$ cat src/rtl/lsu_pkg.sv
// Shared definitions for the MEM-stage load/store unit: funct3 width codes, FSM states and
// timeout counter sizing.
package lsu_pkg;

  localparam logic [2:0] F3_B  = 3'b000;
  localparam logic [2:0] F3_H  = 3'b001;
  localparam logic [2:0] F3_W  = 3'b010;
  localparam logic [2:0] F3_BU = 3'b100;
  localparam logic [2:0] F3_HU = 3'b101;

  typedef enum logic [1:0] {
    StIdle = 2'b00,
    StWait = 2'b01,
    StResp = 2'b10
  } lsu_state_e;

  // Wide enough to hold the timeout value itself.
  function automatic int unsigned lsu_cnt_width(input int unsigned timeout);
    return $clog2(timeout + 1);
  endfunction

endpackage

$ cat src/rtl/lsu_align.sv
// Combinational lane logic: store strobe/data replication, load lane select with sign/zero
// extension, and misalignment detection. Unlisted funct3 encodings behave as a word access.
module lsu_align
  import lsu_pkg::*;
(
  input  logic [2:0]  funct3_i,
  input  logic [1:0]  off_i,
  input  logic [31:0] wdata_i,
  input  logic [31:0] rdata_i,
  output logic [3:0]  wstrb_o,
  output logic [31:0] wdata_o,
  output logic [31:0] ld_data_o,
  output logic        misalign_o
);

  logic [7:0]  ld_byte;
  logic [15:0] ld_half;
  logic        is_unsigned;

  assign is_unsigned = funct3_i[2];

  always_comb begin
    unique case (off_i)
      2'd0:    ld_byte = rdata_i[7:0];
      2'd1:    ld_byte = rdata_i[15:8];
      2'd2:    ld_byte = rdata_i[23:16];
      default: ld_byte = rdata_i[31:24];
    endcase
    ld_half = off_i[1] ? rdata_i[31:16] : rdata_i[15:0];
  end

  // Halfwords only look at off[1] and words ignore the offset, so the lane logic is already
  // forced to alignment; trapping (if any) is decided by the caller from misalign_o.
  always_comb begin
    wstrb_o    = 4'b1111;
    wdata_o    = wdata_i;
    ld_data_o  = rdata_i;
    misalign_o = 1'b0;
    unique case (funct3_i)
      F3_B, F3_BU: begin
        wstrb_o   = 4'b0001 << off_i;
        wdata_o   = {4{wdata_i[7:0]}};
        ld_data_o = {{24{~is_unsigned & ld_byte[7]}}, ld_byte};
      end
      F3_H, F3_HU: begin
        misalign_o = off_i[0];
        wstrb_o    = off_i[1] ? 4'b1100 : 4'b0011;
        wdata_o    = {2{wdata_i[15:0]}};
        ld_data_o  = {{16{~is_unsigned & ld_half[15]}}, ld_half};
      end
      default: begin
        misalign_o = (off_i != 2'b00);
      end
    endcase
  end

endmodule

$ cat src/rtl/mem_lsu.sv
// MEM-stage load/store unit: one req/ack bus transaction per load or store, with timeout.
// Define MEM_LSU_MISALIGN_TRAP_EN to complete misaligned accesses with misalign=1 and no bus access.
module mem_lsu
  import lsu_pkg::*;
#(
  parameter int unsigned XLEN        = 32,
  parameter int unsigned BUS_TIMEOUT = 255
) (
  input  logic            clk,
  input  logic            rst_n,
  input  logic            req_valid,
  input  logic            mem_read,
  input  logic            mem_write,
  input  logic [2:0]      funct3,
  input  logic [XLEN-1:0] addr,
  input  logic [XLEN-1:0] wdata,
  output logic            stall,
  output logic            ld_valid,
  output logic [XLEN-1:0] ld_data,
  output logic            bus_err,
  output logic            misalign,
  output logic            bus_req,
  output logic            bus_we,
  output logic [XLEN-1:0] bus_addr,
  output logic [3:0]      bus_wstrb,
  output logic [XLEN-1:0] bus_wdata,
  input  logic            bus_ack,
  input  logic [XLEN-1:0] bus_rdata
);

  localparam int unsigned      CntW    = lsu_cnt_width(BUS_TIMEOUT);
  localparam logic [CntW-1:0]  CntLast = CntW'(BUS_TIMEOUT - 1);
`ifdef MEM_LSU_MISALIGN_TRAP_EN
  localparam bit TrapEn = 1'b1;
`else
  localparam bit TrapEn = 1'b0;
`endif

  lsu_state_e      state_q, state_d;
  logic [CntW-1:0] cnt_q, cnt_d;
  logic [2:0]      f3_q, f3_d;
  logic [1:0]      off_q, off_d;
  logic            bus_req_q, bus_req_d;
  logic            bus_we_q, bus_we_d;
  logic [XLEN-1:0] bus_addr_q, bus_addr_d;
  logic [3:0]      bus_wstrb_q, bus_wstrb_d;
  logic [XLEN-1:0] bus_wdata_q, bus_wdata_d;
  logic            ld_valid_q, ld_valid_d;
  logic [XLEN-1:0] ld_data_q, ld_data_d;
  logic            bus_err_q, bus_err_d;
  logic            misalign_q, misalign_d;

  logic            start, trap;
  logic [2:0]      al_f3;
  logic [1:0]      al_off;
  logic [3:0]      al_wstrb;
  logic [XLEN-1:0] al_wdata, al_ld_data;
  logic            al_misalign;

  assign start = req_valid & (mem_read | mem_write);

  // Live request fields while idle (store formatting), captured ones while waiting (load extract).
  assign al_f3  = (state_q == StIdle) ? funct3 : f3_q;
  assign al_off = (state_q == StIdle) ? addr[1:0] : off_q;
  assign trap   = TrapEn & al_misalign;

  lsu_align u_align (
    .funct3_i   (al_f3),
    .off_i      (al_off),
    .wdata_i    (wdata),
    .rdata_i    (bus_rdata),
    .wstrb_o    (al_wstrb),
    .wdata_o    (al_wdata),
    .ld_data_o  (al_ld_data),
    .misalign_o (al_misalign)
  );

  always_comb begin
    state_d     = state_q;
    cnt_d       = cnt_q;
    f3_d        = f3_q;
    off_d       = off_q;
    bus_req_d   = bus_req_q;
    bus_we_d    = bus_we_q;
    bus_addr_d  = bus_addr_q;
    bus_wstrb_d = bus_wstrb_q;
    bus_wdata_d = bus_wdata_q;
    ld_valid_d  = 1'b0;
    ld_data_d   = '0;
    bus_err_d   = 1'b0;
    misalign_d  = 1'b0;
    stall       = 1'b0;
    unique case (state_q)
      StIdle: begin
        stall = start;
        if (start) begin
          f3_d  = funct3;
          off_d = addr[1:0];
          cnt_d = '0;
          if (trap) begin
            state_d    = StResp;
            ld_valid_d = 1'b1;
            misalign_d = 1'b1;
          end else begin
            state_d     = StWait;
            bus_req_d   = 1'b1;
            bus_we_d    = mem_write;
            bus_addr_d  = {addr[XLEN-1:2], 2'b00};
            bus_wstrb_d = mem_write ? al_wstrb : 4'b0000;
            bus_wdata_d = mem_write ? al_wdata : '0;
          end
        end
      end
      StWait: begin
        stall = 1'b1;
        cnt_d = cnt_q + 1'b1;
        if (bus_ack) begin
          state_d    = StResp;
          bus_req_d  = 1'b0;
          ld_valid_d = 1'b1;
          ld_data_d  = bus_we_q ? '0 : al_ld_data;
        end else if (cnt_q == CntLast) begin
          state_d    = StResp;
          bus_req_d  = 1'b0;
          ld_valid_d = 1'b1;
          bus_err_d  = 1'b1;
        end
      end
      StResp: begin
        state_d = StIdle;
      end
      default: begin
        state_d   = StIdle;
        bus_req_d = 1'b0;
      end
    endcase
  end

  always_ff @(posedge clk) begin
    if (!rst_n) begin
      state_q     <= StIdle;
      cnt_q       <= '0;
      f3_q        <= '0;
      off_q       <= '0;
      bus_req_q   <= 1'b0;
      bus_we_q    <= 1'b0;
      bus_addr_q  <= '0;
      bus_wstrb_q <= '0;
      bus_wdata_q <= '0;
      ld_valid_q  <= 1'b0;
      ld_data_q   <= '0;
      bus_err_q   <= 1'b0;
      misalign_q  <= 1'b0;
    end else begin
      state_q     <= state_d;
      cnt_q       <= cnt_d;
      f3_q        <= f3_d;
      off_q       <= off_d;
      bus_req_q   <= bus_req_d;
      bus_we_q    <= bus_we_d;
      bus_addr_q  <= bus_addr_d;
      bus_wstrb_q <= bus_wstrb_d;
      bus_wdata_q <= bus_wdata_d;
      ld_valid_q  <= ld_valid_d;
      ld_data_q   <= ld_data_d;
      bus_err_q   <= bus_err_d;
      misalign_q  <= misalign_d;
    end
  end

  assign bus_req   = bus_req_q;
  assign bus_we    = bus_we_q;
  assign bus_addr  = bus_addr_q;
  assign bus_wstrb = bus_wstrb_q;
  assign bus_wdata = bus_wdata_q;
  assign ld_valid  = ld_valid_q;
  assign ld_data   = ld_data_q;
  assign bus_err   = bus_err_q;
  assign misalign  = misalign_q;

endmodule

$ cat config.mk
export PLATFORM = asap7
export DESIGN_NAME = mem_lsu
export DESIGN_NICKNAME = d
export VERILOG_FILES = /design/src/rtl/lsu_pkg.sv /design/src/rtl/lsu_align.sv /design/src/rtl/mem_lsu.sv
export SDC_FILE = /design/constraint.sdc
export NUM_CORES = 1
export LEC_CHECK = 0
export BUFFER_PORTS_ARGS = -buffer_cell BUFx2_ASAP7_75t_R
export CORE_MARGIN = 0.5
export CORE_UTILIZATION = 57
export CORNER = TC
export DETAILED_ROUTE_END_ITERATION = 10
export PLACE_DENSITY_LB_ADDON = 0.3
export SYNTH_ARGS = -nofsm -noshare
export SYNTH_HDL_FRONTEND = slang
export SYNTH_HIERARCHICAL = 1
export SYNTH_MINIMUM_KEEP_SIZE = 0
export SYNTH_SLANG_ARGS = --single-unit
$ cat constraint.sdc
# times in ps, capacitances in fF
create_clock -name clk -period 800 [get_ports clk]
set_clock_uncertainty 10 [all_clocks]
set_input_delay 200 -clock clk [delete_from_list [all_inputs] [get_ports clk]]
set_output_delay 200 -clock clk [all_outputs]
set_load 1 [all_outputs]
==> summary.txt <==
Place
  • Port bufs: 207
  • Place WS: about 190 ps
  • Cells after DPL: between 900 and 1k
  • Gpl congestion: between 0.5 and 0.6
  • Final HPWL DP: about 1300 um
  • Placed cell area: 101 sq um

STA
  • FMAX: between 1.5 and 2 GHz
  • Final min period: 605 ps
  • Fin. Hold Viols: 0
  • Slew Viols, Final: 0
  • RSZ-0062 raised after global routing: no
  • WHS: between 70 and 80 ps
  • Tcrit/Tclk final: 0.756
  • Max-slew headroom: 0.130
  • Slew @ Worst Pin: ~280 ps
  • Endpoints failing setup: 0
  • Setup TNS: 0 ps
  • Setup ws final: 195 ps

Hold path
  • Hold endpoint: cnt_q[7]
  • Hold Path Stages: 3
  • Worst Hold Class: register to register
  • Hold wc startpoint: cnt_q[7]

Clock network
  • CTS tree: done
  • CTS clk-pin slew, worst paths: 14 ps
  • Max Buffers Root-to-Sink: 2
  • Root Driver: BUFx4
  • H-Tree Depth: 4
  • Post-cts resize count: 0
  • Worst skew pair latency: about 86 ps
  • Total CTS buffers: 17
  • CTS Sinks: approximately 120
  • CTS Hold Buffers Added: 0
  • Postcts setup bufs: 0

Pwr
  • Flop pwr share: 0.364
  • VDD IR max: between 0.0015 and 0.002 V
  • Pint: 0.393 mW
  • Clock Power Share: 0.429
  • P per Cell Area: around 4900 nW/um^2
  • Logic gate share of total power: 0.207
  • Power, Total: roughly 0.52 mW
  • NetSw: ~0.13 mW
  • Leakage: 102 nW
  • Sw frac: 0.244

Setup path
  • Reg2reg start: state_q[0]
  • RR Endpoint: ld_data[13]
  • CP max FO: 34
  • Cell count of the worst reg-to-reg path: 9
  • Worst Path Arrival: around 400 ps
  • CP required: approximately 590 ps
  • Reg-to-reg slack, setup: roughly 210 ps
  • Critical path launch point type: primary input
  • Crit Path Class: primary input to output pin
  • CP endpoint kind: output pin

Floorplan
  • Starting density of the core: 0.577
  • Die height: around 13 um
  • Die W: approximately 13 um
  • Die ar.: between 150 and 200 sq um
  • I/O pin cnt: around 210
  • Cell Rows: 46
  • Core Region: roughly 150 sq um

Cells and area
  • FILL cells: about 800
  • Post-layout util: 0.692
  • Flip-flop and latch area: ~34 sq um
  • Syn-to-layout area delta: 20.0%
  • Fraction of layout cells with a size suffix above 1: 0.526
  • Multi-input gate area: around 43 sq um
  • Final net count: ~1.0k
  • Non-Filler Instances: ~1k
  • Finished layout cell area: 107 sq um
  • Antenna diodes: 0

Global routing
  • Aggregate global routing overflow: 0
  • Vias in the first global route: roughly 6.8k
  • GRT Total Usage: 0.131
  • First-pass GRT wire length: just over 3000 um
  • Largest net degree at the start of global routing: 87

Run
  • Max-cap violations: 0

Synth
  • Yosys warns: 33
  • Syn Inst Count: ~740
  • Mapped cell area: 89.0 sq um
  • Average cell area after synthesis: ~0.12 sq um

Drt
  • Via density: around 7
  • Starting DRT DRC Count: approximately 220
  • Average routed wire per standard cell: 1.95 um
  • Via count: 7,220
  • DRT antenna net count: 0
  • Routed wire length: 1950 um
  • TritonRoute pass-1 iters: 5
  • DRC errors left: 0

Run status
  • Status: complete, no violations
layout make-up:
| cell class | instances | area share |
|---|---|---|
| Multi-Input combinational cell | 428 | 0.405 |
| Sequential cell | 117 | 0.319 |
| Timing Repair Buffer | 210 | 0.144 |
| Clock buffer | 30 | 0.0550 |
| Inverter | 120 | 0.0495 |
| Tap cell | 92 | 0.0251 |
| Clock inverter | 2 | 0.00137 |
| Tie cell | 3 | 0.00123 |
sequential cells by signal (all words and copies together), names as in the netlist:
signal	cells
ld_data	32
bus_wstrb	4
bus_err	1
off_q	2
bus_req	1
ld_valid	1
bus_wdata	32
state_q	2
bus_addr	30
cnt_q	8
bus_we	1
f3_q	3
critical path: stages:
cell and delay [ps]:
BUFx2 15, OA211x2 76, AOI21x1 61, INVx1 16, BUFx2 23
metal layers:
metal | wire length (um) | vias to the layer above | global-route usage | part of all wire
M1 | - | 2805 | - | -
M2 | 677 | 3656 | 0.293 | 0.35
M3 | 890 | 613 | 0.241 | 0.46
M4 | 268 | 146 | 0.0571 | 0.14
M5 | 113 | 0 | 0.0537 | 0.058
M6 | 0 | 0 | 0 | 0
M7 | 0 | - | 0 | 0
power groups by stage:
| stage | registers (mW) | logic (mW) | clock network (mW) |
|---|---|---|---|
| 5_1_grt | 0.190 | 0.113 | 0.230 |
| 3_5_place_dp | 0.194 | 0.107 | 0 |
| 2_1_floorplan | 0.194 | 0.0896 | 0 |
| 6_report | 0.189 | 0.108 | 0.223 |
| 4_1_cts | 0.190 | 0.107 | 0.224 |
| 3_3_place_gp | 0.194 | 0.105 | 0 |
layout by cell type, fill, tap and decap left out, drive strengths merged:
cell type,instances
INV,122
NAND2,16
AO222,8
AND4,3
OR5,2
AOI21,1
DFFHQN,117
AND3,41
AO22,15
AND2,106
AO21,74
OR3,16
TIELO,3
OR2,3
AO221,24
AND5,2
NOR3,1
OAI21,1
AO32,1
OA211,57
OA21,51
AO33,1
NOR2,5
BUF,240
worst max-delay path by stage:
stage	from	endpoint	depth (start not counted)
3_3_place_gp	req_valid	stall	5
2_1_floorplan	req_valid	stall	4
5_1_grt	req_valid	stall	5
6_report	req_valid	stall	5
3_5_place_dp	funct3[1]	ld_data[15]	7
4_1_cts	req_valid	stall	5
(Power assumes the default switching activity.)
